This run uses the ASAP7 PDK with modified .lib files. The gates' delay, capacitance and power values were changed, so the results differ from those of the original ASAP7. The other PDK files (.lef, .gds, wire RC) are unchanged.

File: src/rtl/decode_stage_pkg.sv
// rtl/decode_stage_pkg.sv - opcode/funct constants, ALU encodings and control bundle for decode_stage
package decode_stage_pkg;

    localparam int REG_IDX_W = 5;

    localparam logic [5:0] OP_RTYPE = 6'b000000;
    localparam logic [5:0] OP_LW    = 6'b100011;
    localparam logic [5:0] OP_SW    = 6'b101011;
    localparam logic [5:0] OP_BEQ   = 6'b000100;
    localparam logic [5:0] OP_ADDI  = 6'b001000;

    localparam logic [5:0] FN_ADD = 6'b100000;
    localparam logic [5:0] FN_SUB = 6'b100010;
    localparam logic [5:0] FN_AND = 6'b100100;
    localparam logic [5:0] FN_OR  = 6'b100101;
    localparam logic [5:0] FN_SLT = 6'b101010;

    typedef enum logic [3:0] {
        ALU_ADD = 4'd0,
        ALU_SUB = 4'd1,
        ALU_AND = 4'd2,
        ALU_OR  = 4'd3,
        ALU_SLT = 4'd4
    } alu_op_t;

    typedef struct packed {
        logic    reg_write;
        logic    mem_read;
        logic    mem_write;
        logic    mem_to_reg;
        logic    alu_src;
        logic    reg_dst;
        alu_op_t alu_op;
    } ctrl_t;

    // beq is resolved in decode and has no EX work, so it maps to a bubble here.
    function automatic ctrl_t decode_ctrl(input logic [5:0] opcode, input logic [5:0] funct);
        ctrl_t c;
        c = '0;
        case (opcode)
            OP_RTYPE: begin
                c.reg_write = 1'b1;
                c.reg_dst   = 1'b1;
                case (funct)
                    FN_ADD:  c.alu_op = ALU_ADD;
                    FN_SUB:  c.alu_op = ALU_SUB;
                    FN_AND:  c.alu_op = ALU_AND;
                    FN_OR:   c.alu_op = ALU_OR;
                    FN_SLT:  c.alu_op = ALU_SLT;
                    default: c = '0;
                endcase
            end
            OP_LW: begin
                c.reg_write  = 1'b1;
                c.mem_read   = 1'b1;
                c.mem_to_reg = 1'b1;
                c.alu_src    = 1'b1;
            end
            OP_SW: begin
                c.mem_write = 1'b1;
                c.alu_src   = 1'b1;
            end
            OP_ADDI: begin
                c.reg_write = 1'b1;
                c.alu_src   = 1'b1;
            end
            default: c = '0;
        endcase
        return c;
    endfunction

endpackage

File: src/rtl/decode_stage_register_file.sv
// rtl/decode_stage_register_file.sv - 2R1W register file, r0 hardwired to zero; DECODE_WB_BYPASS_EN forwards same-cycle writes
module register_file
    import decode_stage_pkg::*;
#(
    parameter int REG_COUNT = 32
) (
    input  logic                 clk,
    input  logic                 reset,
    input  logic                 write_enable,
    input  logic [REG_IDX_W-1:0] write_reg,
    input  logic [31:0]          write_data,
    input  logic [REG_IDX_W-1:0] read_reg_1,
    input  logic [REG_IDX_W-1:0] read_reg_2,
    output logic [31:0]          read_data_1,
    output logic [31:0]          read_data_2
);

    logic [31:0] regs [REG_COUNT];

    always_ff @(posedge clk or posedge reset) begin
        if (reset) begin
            for (int i = 0; i < REG_COUNT; i++) begin
                regs[i] <= '0;
            end
        end else if (write_enable && (write_reg != '0)) begin
            regs[write_reg] <= write_data;
        end
    end

    always_comb begin
        read_data_1 = (read_reg_1 == '0) ? '0 : regs[read_reg_1];
`ifdef DECODE_WB_BYPASS_EN
        if (write_enable && (read_reg_1 != '0) && (read_reg_1 == write_reg)) begin
            read_data_1 = write_data;
        end
`endif
    end

    always_comb begin
        read_data_2 = (read_reg_2 == '0) ? '0 : regs[read_reg_2];
`ifdef DECODE_WB_BYPASS_EN
        if (write_enable && (read_reg_2 != '0) && (read_reg_2 == write_reg)) begin
            read_data_2 = write_data;
        end
`endif
    end

endmodule

File: src/rtl/decode_stage.sv
// rtl/decode_stage.sv - ID stage: decode, load-use stall, beq resolution, ID/EX register (optional DECODE_WB_BYPASS_EN)
module decode_stage
    import decode_stage_pkg::*;
#(
    parameter int REG_COUNT = 32
) (
    input  logic                 clk,
    input  logic                 reset,
    input  logic [31:0]          ifid_pc_next,
    input  logic [31:0]          ifid_instruction,
    input  logic                 wb_write_enable,
    input  logic [REG_IDX_W-1:0] wb_write_reg,
    input  logic [31:0]          wb_write_data,
    output logic                 pc_enable,
    output logic                 ifid_enable,
    output logic                 ifid_flush,
    output logic                 branch_taken,
    output logic [31:0]          branch_target,
    output logic [31:0]          idex_pc_next,
    output logic [31:0]          idex_read_data_1,
    output logic [31:0]          idex_read_data_2,
    output logic [31:0]          idex_immediate,
    output logic [REG_IDX_W-1:0] idex_rs,
    output logic [REG_IDX_W-1:0] idex_rt,
    output logic [REG_IDX_W-1:0] idex_rd,
    output logic                 idex_reg_write,
    output logic                 idex_mem_read,
    output logic                 idex_mem_write,
    output logic                 idex_mem_to_reg,
    output logic                 idex_alu_src,
    output logic                 idex_reg_dst,
    output logic [3:0]           idex_alu_op
);

    logic [5:0]           opcode;
    logic [5:0]           funct;
    logic [REG_IDX_W-1:0] rs;
    logic [REG_IDX_W-1:0] rt;
    logic [REG_IDX_W-1:0] rd_sel;
    logic [31:0]          read_data_1;
    logic [31:0]          read_data_2;
    logic [31:0]          immediate;
    logic                 is_rtype;
    logic                 is_beq;
    logic                 uses_rt;
    logic                 stall;
    ctrl_t                ctrl;
    ctrl_t                idex_ctrl;

    assign opcode    = ifid_instruction[31:26];
    assign rs        = ifid_instruction[25:21];
    assign rt        = ifid_instruction[20:16];
    assign funct     = ifid_instruction[5:0];
    assign immediate = {{16{ifid_instruction[15]}}, ifid_instruction[15:0]};
    assign is_rtype  = (opcode == OP_RTYPE);
    assign is_beq    = (opcode == OP_BEQ);
    assign uses_rt   = is_rtype || is_beq || (opcode == OP_SW);
    assign rd_sel    = is_rtype ? ifid_instruction[15:11] : rt;

    register_file #(
        .REG_COUNT(REG_COUNT)
    ) u_register_file (
        .clk         (clk),
        .reset       (reset),
        .write_enable(wb_write_enable),
        .write_reg   (wb_write_reg),
        .write_data  (wb_write_data),
        .read_reg_1  (rs),
        .read_reg_2  (rt),
        .read_data_1 (read_data_1),
        .read_data_2 (read_data_2)
    );

    // Reset gating keeps fetch running and the redirect quiet while the block is held in reset.
    assign stall = !reset && idex_mem_read && (idex_rt != '0) &&
                   ((idex_rt == rs) || (uses_rt && (idex_rt == rt)));

    assign pc_enable     = !stall;
    assign ifid_enable   = !stall;
    assign branch_taken  = !reset && is_beq && !stall && (read_data_1 == read_data_2);
    assign ifid_flush    = branch_taken;
    assign branch_target = ifid_pc_next + {immediate[29:0], 2'b00};

    always_comb begin
        ctrl = decode_ctrl(opcode, funct);
        if (stall) begin
            ctrl = '0;
        end
    end

    always_ff @(posedge clk or posedge reset) begin
        if (reset) begin
            idex_ctrl        <= '0;
            idex_pc_next     <= '0;
            idex_read_data_1 <= '0;
            idex_read_data_2 <= '0;
            idex_immediate   <= '0;
            idex_rs          <= '0;
            idex_rt          <= '0;
            idex_rd          <= '0;
        end else begin
            idex_ctrl        <= ctrl;
            idex_pc_next     <= ifid_pc_next;
            idex_read_data_1 <= read_data_1;
            idex_read_data_2 <= read_data_2;
            idex_immediate   <= immediate;
            idex_rs          <= rs;
            idex_rt          <= rt;
            idex_rd          <= rd_sel;
        end
    end

    assign idex_reg_write  = idex_ctrl.reg_write;
    assign idex_mem_read   = idex_ctrl.mem_read;
    assign idex_mem_write  = idex_ctrl.mem_write;
    assign idex_mem_to_reg = idex_ctrl.mem_to_reg;
    assign idex_alu_src    = idex_ctrl.alu_src;
    assign idex_reg_dst    = idex_ctrl.reg_dst;
    assign idex_alu_op     = idex_ctrl.alu_op;

endmodule

File: config.mk
export PLATFORM = asap7
export DESIGN_NAME = decode_stage
export DESIGN_NICKNAME = d
export VERILOG_FILES = /design/src/rtl/decode_stage_pkg.sv /design/src/rtl/decode_stage_register_file.sv /design/src/rtl/decode_stage.sv
export SDC_FILE = /design/constraint.sdc
export NUM_CORES = 2
export LEC_CHECK = 0
export ABC_AREA = 1
export BUFFER_PORTS_ARGS = -buffer_cell BUFx4_ASAP7_75t_R
export CORE_MARGIN = 1
export CORE_UTILIZATION = 54
export CORNER = WC
export CTS_CLUSTER_SIZE = 16
export DETAILED_ROUTE_END_ITERATION = 7
export PLACE_DENSITY = 0.73
export SLEW_MARGIN = 40
export SYNTH_ARGS = -nofsm -noshare
export SYNTH_HDL_FRONTEND = slang
export SYNTH_HIERARCHICAL = 1
export SYNTH_MINIMUM_KEEP_SIZE = 0
export SYNTH_SLANG_ARGS = --single-unit
export WC_NLDM_LIB_FILES = /design/modified/asap7sc7p5t_AO_RVT_SS_nldm_211120.lib /design/modified/asap7sc7p5t_INVBUF_RVT_SS_nldm_220122.lib /design/modified/asap7sc7p5t_OA_RVT_SS_nldm_211120.lib /design/modified/asap7sc7p5t_SIMPLE_RVT_SS_nldm_211120.lib /design/modified/asap7sc7p5t_SEQ_RVT_SS_nldm_220123.lib
File: constraint.sdc
# times in ps, capacitances in fF
create_clock -name clk -period 15900 [get_ports clk]
set_clock_uncertainty 20 [all_clocks]
set_input_delay 3180 -clock clk [delete_from_list [all_inputs] [get_ports clk]]
set_output_delay 3180 -clock clk [all_outputs]
set_load 0.5 [all_outputs]
File: asap7_excerpts/config.mk
# From asap7/config.mk (excerpt)
# The design's config.mk overrides what is set with ?=.
export DONT_USE_CELLS          = *x1p*_ASAP7* *xp*_ASAP7*
export DONT_USE_CELLS          += SDF* ICG*
export IO_PLACER_H             ?= M4
export IO_PLACER_V             ?= M5
export MIN_ROUTING_LAYER       ?= M2
export MIN_CLK_ROUTING_LAYER   ?= M4
export MAX_ROUTING_LAYER       ?= M7
File: asap7_excerpts/tech.lef
# From asap7/lef/asap7_tech_1x_201209.lef (excerpt)
LAYER M2
  TYPE ROUTING ;
  DIRECTION HORIZONTAL ;
  WIDTH 0.018 ;
  PITCH 0.045 0.036 ;
END M2
LAYER M3
  TYPE ROUTING ;
  DIRECTION VERTICAL ;
  PITCH 0.036 ;
  WIDTH 0.018 ;
END M3
LAYER M4
  TYPE ROUTING ;
  DIRECTION HORIZONTAL ;
  PITCH 0.048 ;
  WIDTH 0.024 ;
END M4
LAYER M5
  TYPE ROUTING ;
  DIRECTION VERTICAL ;
  PITCH 0.048 ;
  WIDTH 0.024 ;
END M5
LAYER M6
  TYPE ROUTING ;
  DIRECTION HORIZONTAL ;
  PITCH 0.064 ;
  WIDTH 0.032 ;
END M6
LAYER M7
  TYPE ROUTING ;
  DIRECTION VERTICAL ;
  PITCH 0.064 ;
  WIDTH 0.032 ;
  TYPE ROUTING ;
  DIRECTION VERTICAL ;
END M7
# From asap7/lef/asap7sc7p5t_28_R_1x_220121a.lef (excerpt)
SITE asap7sc7p5t
  CLASS CORE ;
  SIZE 0.054 BY 0.270 ;
END asap7sc7p5t
File: asap7_excerpts/setRC.tcl
# From asap7/setRC.tcl (excerpt)
# Resistance in kohm and capacitance in fF, per um of wire. Final timing uses extracted values instead.
set_layer_rc -layer M2 -resistance 4.62311E-02 -capacitance 1.84542E-01
set_layer_rc -layer M3 -resistance 3.63251E-02 -capacitance 1.53955E-01
set_layer_rc -layer M4 -resistance 2.03083E-02 -capacitance 1.89434E-01
set_layer_rc -layer M5 -resistance 1.93005E-02 -capacitance 1.71593E-01
set_layer_rc -layer M6 -resistance 1.18619E-02 -capacitance 1.76146E-01
set_layer_rc -layer M7 -resistance 1.25311E-02 -capacitance 1.47030E-01
set_wire_rc -signal -resistance 3.23151E-02 -capacitance 1.73323E-01
set_wire_rc -clock -resistance 5.13971E-02 -capacitance 1.44549E-01
File: asap7_excerpts/modified/cells.lib
/* modified .lib: these are not the original PDK's values */
/* Excerpt of the modified library that the flow read. Cells: for some kinds of gate, the type with
   the most instances after synthesis. Some cells of the worst setup path after synthesis are
   included. Delay tables are given for some arcs of that path, cut to the rows and columns near its
   slews and loads. Where several tables fit an arc's edges, the slowest sets its delay; tables that
   set no delay on this path are left out. Further tables are examples, with their first few index
   points only. All files have the units and conditions of the first. Everything else is left out.
   */
/* /design/modified/asap7sc7p5t_AO_RVT_SS_nldm_211120.lib (modified) */
library (asap7sc7p5t_AO_RVT_SS_nldm_211120) {
  delay_model : table_lookup;
  capacitive_load_unit (1,ff);
  leakage_power_unit : "1pW";
  time_unit : "1ps";
  voltage_unit : "1V";
  input_threshold_pct_fall : 50;
  input_threshold_pct_rise : 50;
  nom_voltage : 0.63;
  output_threshold_pct_fall : 50;
  output_threshold_pct_rise : 50;
  slew_lower_threshold_pct_fall : 10;
  slew_lower_threshold_pct_rise : 10;
  slew_upper_threshold_pct_fall : 90;
  slew_upper_threshold_pct_rise : 90;
  lu_table_template (delay_template_7x7_x1) {
    variable_1 : input_net_transition;
    variable_2 : total_output_net_capacitance;
  }
  power_lut_template (power_template_7x7_x1) {
    variable_1 : input_transition_time;
    variable_2 : total_output_net_capacitance;
  }
  cell (AOI211x1_ASAP7_75t_R) {
    area : 0.17496;
    pin (Y) {
      direction : output;
      function : "(!A1 * !B * !C) + (!A2 * !B * !C)";
      timing () {
        related_pin : "C";
        timing_sense : negative_unate;
        timing_type : combinational;
        when : "(!A1 * A2 * !B)";
        cell_rise (delay_template_7x7_x1) {
          index_1 ("20, 40, 80");
          index_2 ("0.72, 1.44");
          values ( \
            "22.2778, 29.4647", \
            "27.3251, 35.1555", \
            "33.8279, 43.8599" \
          );
        }
      }
    }
    pin (A1) {
      direction : input;
      capacitance : 0.684658;
      rise_capacitance : 0.682321;
      fall_capacitance : 0.684658;
    }
    pin (A2) {
      direction : input;
      capacitance : 0.758576;
      rise_capacitance : 0.750025;
      fall_capacitance : 0.758576;
    }
    pin (B) {
      direction : input;
      capacitance : 0.738104;
      rise_capacitance : 0.730244;
      fall_capacitance : 0.738104;
    }
    pin (C) {
      direction : input;
      capacitance : 0.813968;
      rise_capacitance : 0.813968;
      fall_capacitance : 0.811402;
    }
  }
  cell (AOI21x1_ASAP7_75t_R) {
    area : 0.11664;
    leakage_power () {
      value : 1139.53;
    }
    pin (Y) {
      direction : output;
      function : "(!A1 * !B) + (!A2 * !B)";
      internal_power () {
        related_pin : "B";
        when : "(!A1 * !A2)";
        rise_power (power_template_7x7_x1) {
          index_1 ("5, 10");
          index_2 ("0.36, 0.72, 1.44");
          values ( \
            "0.256835, 0.25998, 0.263039", \
            "0.252408, 0.254076, 0.258405" \
          );
        }
      }
    }
    pin (A1) {
      direction : input;
      capacitance : 0.926505;
      rise_capacitance : 0.918729;
      fall_capacitance : 0.926505;
    }
    pin (A2) {
      direction : input;
      capacitance : 0.796817;
      rise_capacitance : 0.796817;
      fall_capacitance : 0.794793;
    }
    pin (B) {
      direction : input;
      capacitance : 0.959715;
      rise_capacitance : 0.959715;
      fall_capacitance : 0.957816;
    }
  }
}
/* /design/modified/asap7sc7p5t_INVBUF_RVT_SS_nldm_220122.lib (modified) */
library (asap7sc7p5t_INVBUF_RVT_SS_nldm_211120) {
  lu_table_template (delay_template_7x7_x1) {
    variable_1 : input_net_transition;
    variable_2 : total_output_net_capacitance;
  }
  cell (BUFx2_ASAP7_75t_R) {
    area : 0.0729;
    leakage_power () {
      value : 1188.12;
    }
    pin (Y) {
      direction : output;
      function : "A";
      timing () {
        related_pin : "A";
        timing_sense : positive_unate;
        timing_type : combinational;
        cell_rise (delay_template_7x7_x1) {
          index_1 ("20, 40");
          index_2 ("1.44, 2.88, 5.76");
          values ( \
            "44.8455, 52.7556, 67.2599", \
            "55.053, 62.9938, 77.5116" \
          );
        }
      }
    }
    pin (A) {
      direction : input;
      capacitance : 0.47611;
      rise_capacitance : 0.47611;
      fall_capacitance : 0.475992;
    }
  }
  cell (INVx1_ASAP7_75t_R) {
    area : 0.04374;
    leakage_power () {
      value : 438.438;
    }
    pin (Y) {
      direction : output;
      function : "!A";
      timing () {
        related_pin : "A";
        timing_sense : negative_unate;
        timing_type : combinational;
        cell_rise (delay_template_7x7_x1) {
          index_1 ("5, 10");
          index_2 ("23.04, 46.08");
          values ( \
            "160.347, 314.808", \
            "162.195, 316.678" \
          );
        }
      }
    }
    pin (A) {
      direction : input;
      capacitance : 0.636643;
      rise_capacitance : 0.636643;
      fall_capacitance : 0.635923;
    }
  }
}
/* /design/modified/asap7sc7p5t_OA_RVT_SS_nldm_211120.lib (modified) */
library (asap7sc7p5t_OA_RVT_SS_nldm_211120) {
  lu_table_template (delay_template_7x7_x1) {
    variable_1 : input_net_transition;
    variable_2 : total_output_net_capacitance;
  }
  cell (OA211x2_ASAP7_75t_R) {
    area : 0.11664;
    pin (Y) {
      direction : output;
      function : "(A1 * B * C) + (A2 * B * C)";
      timing () {
        related_pin : "B";
        timing_sense : positive_unate;
        timing_type : combinational;
        when : "(A1 * !A2 * C)";
        cell_rise (delay_template_7x7_x1) {
          index_1 ("160, 320");
          index_2 ("1.44, 2.88");
          values ( \
            "93.1447, 102.31", \
            "114.011, 124.072" \
          );
        }
      }
    }
    pin (A1) {
      direction : input;
      capacitance : 0.393691;
      rise_capacitance : 0.391547;
      fall_capacitance : 0.393691;
    }
    pin (A2) {
      direction : input;
      capacitance : 0.418821;
      rise_capacitance : 0.418821;
      fall_capacitance : 0.418429;
    }
    pin (B) {
      direction : input;
      capacitance : 0.3175;
      rise_capacitance : 0.3175;
      fall_capacitance : 0.313143;
    }
    pin (C) {
      direction : input;
      capacitance : 0.326386;
      rise_capacitance : 0.326386;
      fall_capacitance : 0.320394;
    }
  }
  cell (OAI21x1_ASAP7_75t_R) {
    area : 0.11664;
    leakage_power () {
      value : 1088.25;
    }
    pin (Y) {
      direction : output;
      function : "(!A1 * !A2) + (!B)";
    }
    pin (A1) {
      direction : input;
      capacitance : 0.894569;
      rise_capacitance : 0.894569;
      fall_capacitance : 0.886078;
    }
    pin (A2) {
      direction : input;
      capacitance : 0.760699;
      rise_capacitance : 0.760699;
      fall_capacitance : 0.759074;
    }
    pin (B) {
      direction : input;
      capacitance : 1.01578;
      rise_capacitance : 1.01498;
      fall_capacitance : 1.01578;
    }
  }
}
/* /design/modified/asap7sc7p5t_SIMPLE_RVT_SS_nldm_211120.lib (modified) */
library (asap7sc7p5t_SIMPLE_RVT_SS_nldm_211120) {
  lu_table_template (delay_template_7x7_x1) {
    variable_1 : input_net_transition;
    variable_2 : total_output_net_capacitance;
  }
  power_lut_template (power_template_7x7_x1) {
    variable_1 : input_transition_time;
    variable_2 : total_output_net_capacitance;
  }
  cell (AND3x1_ASAP7_75t_R) {
    area : 0.08748;
    leakage_power () {
      value : 919.758;
    }
    pin (Y) {
      direction : output;
      function : "(A * B * C)";
      timing () {
        related_pin : "A";
        timing_sense : positive_unate;
        timing_type : combinational;
        cell_rise (delay_template_7x7_x1) {
          index_1 ("40, 80, 160");
          index_2 ("0.72, 1.44");
          values ( \
            "57.0309, 64.9301", \
            "69.193, 77.3084", \
            "86.6788, 95.0046" \
          );
        }
      }
    }
    pin (A) {
      direction : input;
      capacitance : 0.438934;
      rise_capacitance : 0.437637;
      fall_capacitance : 0.438934;
    }
    pin (B) {
      direction : input;
      capacitance : 0.408906;
      rise_capacitance : 0.408906;
      fall_capacitance : 0.401587;
    }
    pin (C) {
      direction : input;
      capacitance : 0.408274;
      rise_capacitance : 0.408274;
      fall_capacitance : 0.399541;
    }
  }
  cell (FAx1_ASAP7_75t_R) {
    area : 0.20412;
    leakage_power () {
      value : 1609.48;
    }
    pin (CON) {
      direction : output;
      function : "(!A * !B) + (!A * !CI) + (!B * !CI)";
      timing () {
        related_pin : "A";
        timing_sense : negative_unate;
        timing_type : combinational;
        cell_rise (delay_template_7x7_x1) {
          index_1 ("5, 10, 20");
          index_2 ("0.72, 1.44");
          values ( \
            "42.0849, 55.5483", \
            "44.5433, 58.0478", \
            "48.8856, 62.4382" \
          );
        }
      }
    }
    pin (SN) {
      direction : output;
      function : "(A * B * !CI) + (A * !B * CI) + (!A * B * CI) + (!A * !B * !CI)";
    }
    pin (A) {
      direction : input;
      capacitance : 1.49646;
      rise_capacitance : 1.49646;
      fall_capacitance : 1.49353;
    }
    pin (B) {
      direction : input;
      capacitance : 1.6374;
      rise_capacitance : 1.63649;
      fall_capacitance : 1.6374;
    }
    pin (CI) {
      direction : input;
      capacitance : 1.24253;
      rise_capacitance : 1.23843;
      fall_capacitance : 1.24253;
    }
  }
  cell (NAND2x1_ASAP7_75t_R) {
    area : 0.08748;
    leakage_power () {
      value : 622.139;
    }
    pin (Y) {
      direction : output;
      function : "(!A) + (!B)";
      internal_power () {
        related_pin : "B";
        rise_power (power_template_7x7_x1) {
          index_1 ("5, 10, 20");
          index_2 ("0.72, 1.44");
          values ( \
            "0.168769, 0.174048", \
            "0.161838, 0.168448", \
            "0.156455, 0.160021" \
          );
        }
      }
    }
    pin (A) {
      direction : input;
      capacitance : 0.961895;
      rise_capacitance : 0.961895;
      fall_capacitance : 0.928117;
    }
    pin (B) {
      direction : input;
      capacitance : 0.961422;
      rise_capacitance : 0.961326;
      fall_capacitance : 0.961422;
    }
  }
  cell (NAND3x1_ASAP7_75t_R) {
    area : 0.16038;
    pin (Y) {
      direction : output;
      function : "(!A) + (!B) + (!C)";
      timing () {
        related_pin : "C";
        timing_sense : negative_unate;
        timing_type : combinational;
        cell_fall (delay_template_7x7_x1) {
          index_1 ("10, 20, 40");
          index_2 ("0.72, 1.44");
          values ( \
            "14.9417, 18.2759", \
            "17.5508, 20.9523", \
            "21.1026, 24.944" \
          );
        }
      }
    }
    pin (A) {
      direction : input;
      capacitance : 1.25351;
      rise_capacitance : 1.25237;
      fall_capacitance : 1.25351;
    }
    pin (B) {
      direction : input;
      capacitance : 1.21795;
      rise_capacitance : 1.21795;
      fall_capacitance : 1.17235;
    }
    pin (C) {
      direction : input;
      capacitance : 1.16405;
      rise_capacitance : 1.16405;
      fall_capacitance : 1.10951;
    }
  }
  cell (NOR2x1_ASAP7_75t_R) {
    area : 0.08748;
    leakage_power () {
      value : 757.417;
    }
    pin (Y) {
      direction : output;
      function : "(!A * !B)";
      timing () {
        related_pin : "A";
        timing_sense : negative_unate;
        timing_type : combinational;
        cell_rise (delay_template_7x7_x1) {
          index_1 ("5, 10");
          index_2 ("0.72, 1.44, 2.88");
          values ( \
            "19.2437, 25.6608, 38.355", \
            "21.496, 27.9607, 40.7071" \
          );
        }
      }
    }
    pin (A) {
      direction : input;
      capacitance : 0.808576;
      rise_capacitance : 0.785259;
      fall_capacitance : 0.808576;
    }
    pin (B) {
      direction : input;
      capacitance : 0.821862;
      rise_capacitance : 0.821862;
      fall_capacitance : 0.820381;
    }
  }
  cell (OR3x1_ASAP7_75t_R) {
    area : 0.08748;
    leakage_power () {
      value : 1105.6;
    }
    pin (Y) {
      direction : output;
      function : "(A) + (B) + (C)";
      timing () {
        related_pin : "A";
        timing_sense : positive_unate;
        timing_type : combinational;
        cell_rise (delay_template_7x7_x1) {
          index_1 ("5, 10, 20");
          index_2 ("0.72, 1.44, 2.88");
          values ( \
            "24.0635, 30.1596, 41.8411", \
            "26.245, 32.3711, 44.1076", \
            "30.5955, 36.6891, 48.2923" \
          );
        }
      }
    }
    pin (A) {
      direction : input;
      capacitance : 0.664507;
      rise_capacitance : 0.664507;
      fall_capacitance : 0.663611;
    }
    pin (B) {
      direction : input;
      capacitance : 0.618193;
      rise_capacitance : 0.610214;
      fall_capacitance : 0.618193;
    }
    pin (C) {
      direction : input;
      capacitance : 0.618823;
      rise_capacitance : 0.608013;
      fall_capacitance : 0.618823;
    }
  }
  cell (TIEHIx1_ASAP7_75t_R) {
    area : 0.04374;
    leakage_power () {
      value : 0.778679;
    }
    pin (H) {
      direction : output;
      function : "1";
    }
  }
  cell (XOR2x2_ASAP7_75t_R) {
    area : 0.16038;
    leakage_power () {
      value : 3159.87;
    }
    pin (Y) {
      direction : output;
      function : "(A * !B) + (!A * B)";
      timing () {
        related_pin : "A";
        timing_sense : positive_unate;
        timing_type : combinational;
        when : "!B";
        cell_rise (delay_template_7x7_x1) {
          index_1 ("5, 10");
          index_2 ("1.44, 2.88");
          values ( \
            "41.4676, 49.1323", \
            "43.2961, 50.9444" \
          );
        }
      }
    }
    pin (A) {
      direction : input;
      capacitance : 0.737112;
      rise_capacitance : 0.681651;
      fall_capacitance : 0.737112;
    }
    pin (B) {
      direction : input;
      capacitance : 0.784006;
      rise_capacitance : 0.784006;
      fall_capacitance : 0.777042;
    }
  }
}
/* /design/modified/asap7sc7p5t_SEQ_RVT_SS_nldm_220123.lib (modified) */
library (asap7sc7p5t_SEQ_RVT_SS_nldm_220123) {
  lu_table_template (delay_template_7x7) {
    variable_1 : input_net_transition;
    variable_2 : total_output_net_capacitance;
  }
  power_lut_template (passive_power_template_7x1) {
    variable_1 : input_transition_time;
  }
  cell (DFFASRHQNx1_ASAP7_75t_R) {
    area : 0.37908;
    leakage_power () {
      value : 2602.85;
    }
    pin (QN) {
      direction : output;
      function : "IQN";
      timing () {
        related_pin : "CLK";
        timing_sense : non_unate;
        timing_type : rising_edge;
        cell_rise (delay_template_7x7) {
          index_1 ("5, 10, 20");
          index_2 ("0.72, 1.44, 2.88");
          values ( \
            "78.4275, 86.8836, 100.905", \
            "80.3432, 88.8145, 102.832", \
            "84.2103, 92.6897, 106.709" \
          );
        }
      }
    }
    pin (CLK) {
      direction : input;
      capacitance : 0.451341;
      rise_capacitance : 0.451341;
      fall_capacitance : 0.450732;
      internal_power () {
        when : "(!D * !RESETN * !SETN * !QN)";
        rise_power (passive_power_template_7x1) {
          index_1 ("5, 10");
          values ( \
            "0.222881, 0.221231" \
          );
        }
      }
    }
    pin (D) {
      direction : input;
      capacitance : 0.548923;
      rise_capacitance : 0.548923;
      fall_capacitance : 0.542561;
    }
    pin (RESETN) {
      direction : input;
      capacitance : 0.732186;
      rise_capacitance : 0.732186;
      fall_capacitance : 0.729109;
    }
    pin (SETN) {
      direction : input;
      capacitance : 1.06747;
      rise_capacitance : 1.06747;
      fall_capacitance : 1.06694;
    }
    ff (IQN,IQNN) {
      clear : "!SETN";
      clocked_on : "CLK";
      next_state : "!D";
      preset : "!RESETN";
    }
  }
}
# results with the modified .lib
Use of the excerpt's cells after synthesis
Instances and area
  AOI21x1: count 1435, total area 167.378 um^2
  INVx1: count 1345, total area 58.830 um^2
  NAND2x1: count 1138, total area 99.552 um^2
  DFFASRHQNx1: count 1127, total area 427.223 um^2
  NOR2x1: count 974, total area 85.206 um^2
  OAI21x1: count 538, total area 62.752 um^2
  BUFx2: count 392, total area 28.577 um^2
  NAND3x1: count 67, total area 10.745 um^2
  XOR2x2: count 48, total area 7.698 um^2
  AOI211x1: count 34, total area 5.949 um^2
  OR3x1: count 20, total area 1.750 um^2
  AND3x1: count 14, total area 1.225 um^2
  TIEHIx1: count 2, total area 0.087 um^2
  FAx1: count 1, total area 0.204 um^2
  OA211x2: count 1, total area 0.117 um^2
  other types (29): count 1777, total area 178.620 um^2
  total: count 8913, total area 1135.913 um^2

Worst setup path after synthesis, arc by arc
Ideal clock, no wire load.
Launch
  kind: input -> output
  arrival at the input port: 3180.0 ps
Arcs
  INVx1: pins A -> Y, edge in and out fall -> rise, input slew 0.0 ps, load 100.12 fF, cell delay 675.2 ps, output arrival 3855.2 ps
  OA211x2: pins B -> Y, edge in and out rise -> rise, input slew 1486.0 ps, load 0.44 fF, cell delay 254.5 ps, output arrival 4109.7 ps
  AND3x1: pins A -> Y, edge in and out rise -> rise, input slew 89.1 ps, load 1.16 fF, cell delay 76.2 ps, output arrival 4185.9 ps
  NAND3x1: pins C -> Y, edge in and out rise -> fall, input slew 38.1 ps, load 0.81 fF, cell delay 21.2 ps, output arrival 4207.2 ps
  AOI211x1: pins C -> Y, edge in and out fall -> rise, input slew 23.7 ps, load 0.98 fF, cell delay 25.8 ps, output arrival 4233.0 ps
  BUFx2: pins A -> Y, edge in and out rise -> rise, input slew 39.0 ps, load 0.50 fF, cell delay 49.4 ps, output arrival 4282.4 ps
End of the path
  arrival time: 4282.4 ps
  data required time: 12700.0 ps
  slack: 8417.6 ps

# results with the modified .lib
==> run summary <==
### Detailed routing
- **number of detailed-route iterations in the first pass** 7
- **Iter 0 DRT Violations** 2075
- **wire per inst** 3.22 um
- **vias per cell** 8.26
- **routed length on M2** 10100 um
- **uppermost routed layer** M7
- **Post-route DRC** 0
- **wirelength, routed** 34100 um
- **DRT antenna net count** 0
- **M3 routed wirelength** 16500 um
- **detailed-route via count** 87.4k
- **total length of routed M4 wires** 6400 um

### Yosys
- **main flop type after synthesis** DFFASRHQNx1
- **adder and majority cell fraction of the synthesized area** 0.000180
- **post-synthesis average cell area** 0.127 um^2
- **count of mapped cells out of synthesis** 8913
- **main combinational cell family by area after synthesis** compound AO/OA/AOI/OAI gates
- **Synth async-reset ratio** 1.00
- **number of warnings printed during yosys synthesis** 33
- **compound-gate portion of the synthesized area** 0.321
- **register bit count reported by yosys** 1127
- **area share of xor/xnor cells in the synthesized design** 0.0103
- **simple-gate portion of the synthesized area** 0.184
- **summed instance area of the synthesized netlist** 1140 um^2
- **Cell variety after synth** 44
- **post-synthesis sequential area ratio** 0.376

### GRT
- **combined global-route utilization of all metal layers** 0.175
- **maximum number of pins on one net before global-route repair** 75
- **vias in the first global route** 74.9k
- **overall overflow remaining after global route** 0
- **global-route wire length before repair** 48200 um

### Finish
- **layout net count** 10.3k
- **number of diodes added for antenna fixing** 0
- **count of fill cells added during filler insertion** 10.4k
- **relative area change from synthesis to final layout** 14.0%
- **Seq. cell area** 427 um^2
- **share of post-route cells with drive strength above 1** 0.109
- **area of the multi-input gates** 585 um^2
- **Post-Route Utilization** 0.620
- **Final Cell Area** 1290 um^2

### STA
- **setup repair after global routing missed its margin** no
- **final-report hold violation count** 0
- **worst-case headroom to the max-slew limit** 0.332
- **Period minus WS final** 7784 ps
- **Pins Over Slew Limit** 0
- **maximum operating frequency** 128 MHz
- **Least-Margin Pin Slew** 214 ps
- **Hold Slack** 88.4 ps
- **setup TNS** 0 ps
- **final period utilization** 0.490
- **final-report setup violation count** 0

### Clock tree
- **maximum count of clock buffers along a single path** 3
- **quantity of hold-fixing buffers added after cts** 0
- **Post-CTS Setup Repair Bufs** 0
- **clock insertion delay at the later pin of the skew report** 214 ps
- **clock tree sinks** 1127
- **total CTS buffers** 80
- **depth of the CTS H-tree** 3
- **CTS clk-pin slew, worst paths** 30 ps
- **buffer cell driving the clock tree root** BUFx16f
- **Resized Gates After CTS** 0
- **clock tree from TritonCTS** done

### Pwr
- **static leakage power** 7850 nW
- **pwr/cell area** 190 nW/um^2
- **Design Power** 0.246 mW
- **worst ir drop on vdd** 0.113 mV

### Worst hold path
- **Cells on Worst Hold Path** 3
- **worst min path class** reg2reg

### Floorplan
- **Placement Rows** 169
- **area enclosed by the die boundary** 2290 um^2
- **width of the die** 47.9 um
- **IO Pins** 293
- **initial standard-cell utilization of the core** 0.544
- **height of the die** 47.9 um
- **core box area** 2090 um^2

### Critical path
- **data arrival time of the worst path** 4584 ps
- **worst r2r path cells** 7
- **startpoint-to-endpoint class of the critical path** in2out
- **worst endpoint required time** 12700 ps
- **CP endpoint kind** output pin
- **register-to-register path setup slack** 15341 ps
- **crit start category** input pin
- **maximum fanout encountered on the critical timing path** 34

### Place
- **Port Buffer Count** 291
- **estimated wirelength of the detail-placed design** 23700 um
- **Post-Place Cell Area** 1230 um^2
- **routability congestion estimate from global placement** 0.615

### Job
- **max capacitance violation total** 0

### Status
- **outcome** complete, no violations

critical path, cell delays in order:
cell,delay [ps]
BUFx12f,55
INVx11,38
BUFx24,84
BUFx24,93
BUFx6f,98
BUFx16f,74
BUFx12,86
BUFx4,98
BUFx10,80
BUFx10,76
AOI21x1,28
OAI21x1,35
NAND2x1,29
AOI211x1,35
AOI22x1,78
INVx1,37
AOI22x1,32
AND4x1,79
NAND3x1,22
AOI211x1,62
BUFx4,95
path summary, 6_finish.rpt:
path,start,endpoint
min in group asynchronous,reset,u_register_file/regs[85]
setup reg to reg,idex_rt[4],idex_alu_op[1]
hold reg to reg,u_register_file/regs[980],u_register_file/regs[980]
setup / recovery,ifid_instruction[17],branch_taken
hold / removal,u_register_file/regs[980],u_register_file/regs[980]
max in group asynchronous,reset,u_register_file/regs[246]
cell usage after synthesis, types with 10 or more instances:
library cell,count,share of area
AND3x1,14,0.0011
BUFx4f,19,0.0020
NOR2x2,18,0.0023
OAI21x1,538,0.055
AOI211x1,34,0.0052
XNOR2x2,22,0.0031
BUFx2,392,0.025
XOR2x2,48,0.0068
DFFASRHQNx1,1127,0.38
AOI221x1,26,0.0047
AOI21x1,1435,0.15
OR3x1,20,0.0015
BUFx12f,15,0.0035
NAND2x1,1138,0.088
OA21x2,39,0.0035
AND4x1,10,0.00090
AO21x1,1061,0.082
BUFx4,13,0.0012
BUFx3,254,0.020
INVx1,1345,0.052
BUFx6f,22,0.0028
NAND2x2,31,0.0040
OAI22x1,35,0.0045
NOR2x1,974,0.075
INVx2,32,0.0016
AOI22x1,139,0.018
NAND3x1,67,0.0095
flip-flops by register name, indices dropped and copies added (netlist names):
register,count
idex_read_data_1,32
idex_rt,5
idex_immediate,16
idex_alu_src,1
idex_reg_write,1
idex_rd,5
idex_read_data_2,32
idex_mem_write,1
idex_mem_read,1
u_register_file/regs,992
idex_reg_dst,1
idex_alu_op,3
idex_rs,5
idex_pc_next,32
logic make-up after synthesis:
family                     after synthesis
DFF                                   1127
other                                    3
buffers and inverters                 2102
xor gates and xnor gates                73
and+or+nand+nor                       2289
adders and majority gates                1
AOI/OAI and AO/OA                     3318
per-layer routing:
metal,GRT usage,up-vias
M7,0.00201,-
M6,0.000595,2
M5,0.0347,20
M4,0.0707,777
M3,0.353,8440
M2,0.398,48500
M1,-,29700
per-stage QoR:
step	instances	setup slack, ps
after floorplan	10000	7325
after global placement	10200	8179
after detailed placement	10400	8190
after CTS	10500	8188
after global routing	10600	8096
final	10600	8116
report_power, final:
| group | leakage (nW) | switching (mW) | total [mW] | internal [mW] |
|---|---|---|---|---|
| sequential | 1780 | 0.0123 | 0.0929 | 0.0788 |
| clock | 522 | 0.0247 | 0.0690 | 0.0437 |
| combinational | 5550 | 0.0398 | 0.0839 | 0.0385 |
final cells by class:
type                            instances  area share
Tap cell                              423     0.00953
Multi-Input combinational cell       5681       0.452
Inverter                             1384      0.0488
Timing Repair Buffer                  753      0.0925
Clock inverter                          2    0.000496
Sequential cell                      1127       0.330
Tie cell                             1128      0.0381
Clock buffer                           91      0.0283
layout by cell type, fill, tap and decap left out, types with 139 or more instances in the layout:
cell type / synthesis / routed
AOI21x1: 1435 / 1435
BUFx4: 13 / 320
OAI21x1: 538 / 538
AOI22x1: 139 / 139
NAND2x1: 1138 / 1138
INVx1: 1345 / 1305
TIEHIx1: 2 / 1127
BUFx6f: 22 / 154
AO21x1: 1061 / 1061
NOR2x1: 974 / 974
DFFASRHQNx1: 1127 / 1127
Power figures use the tool's default switching activity.
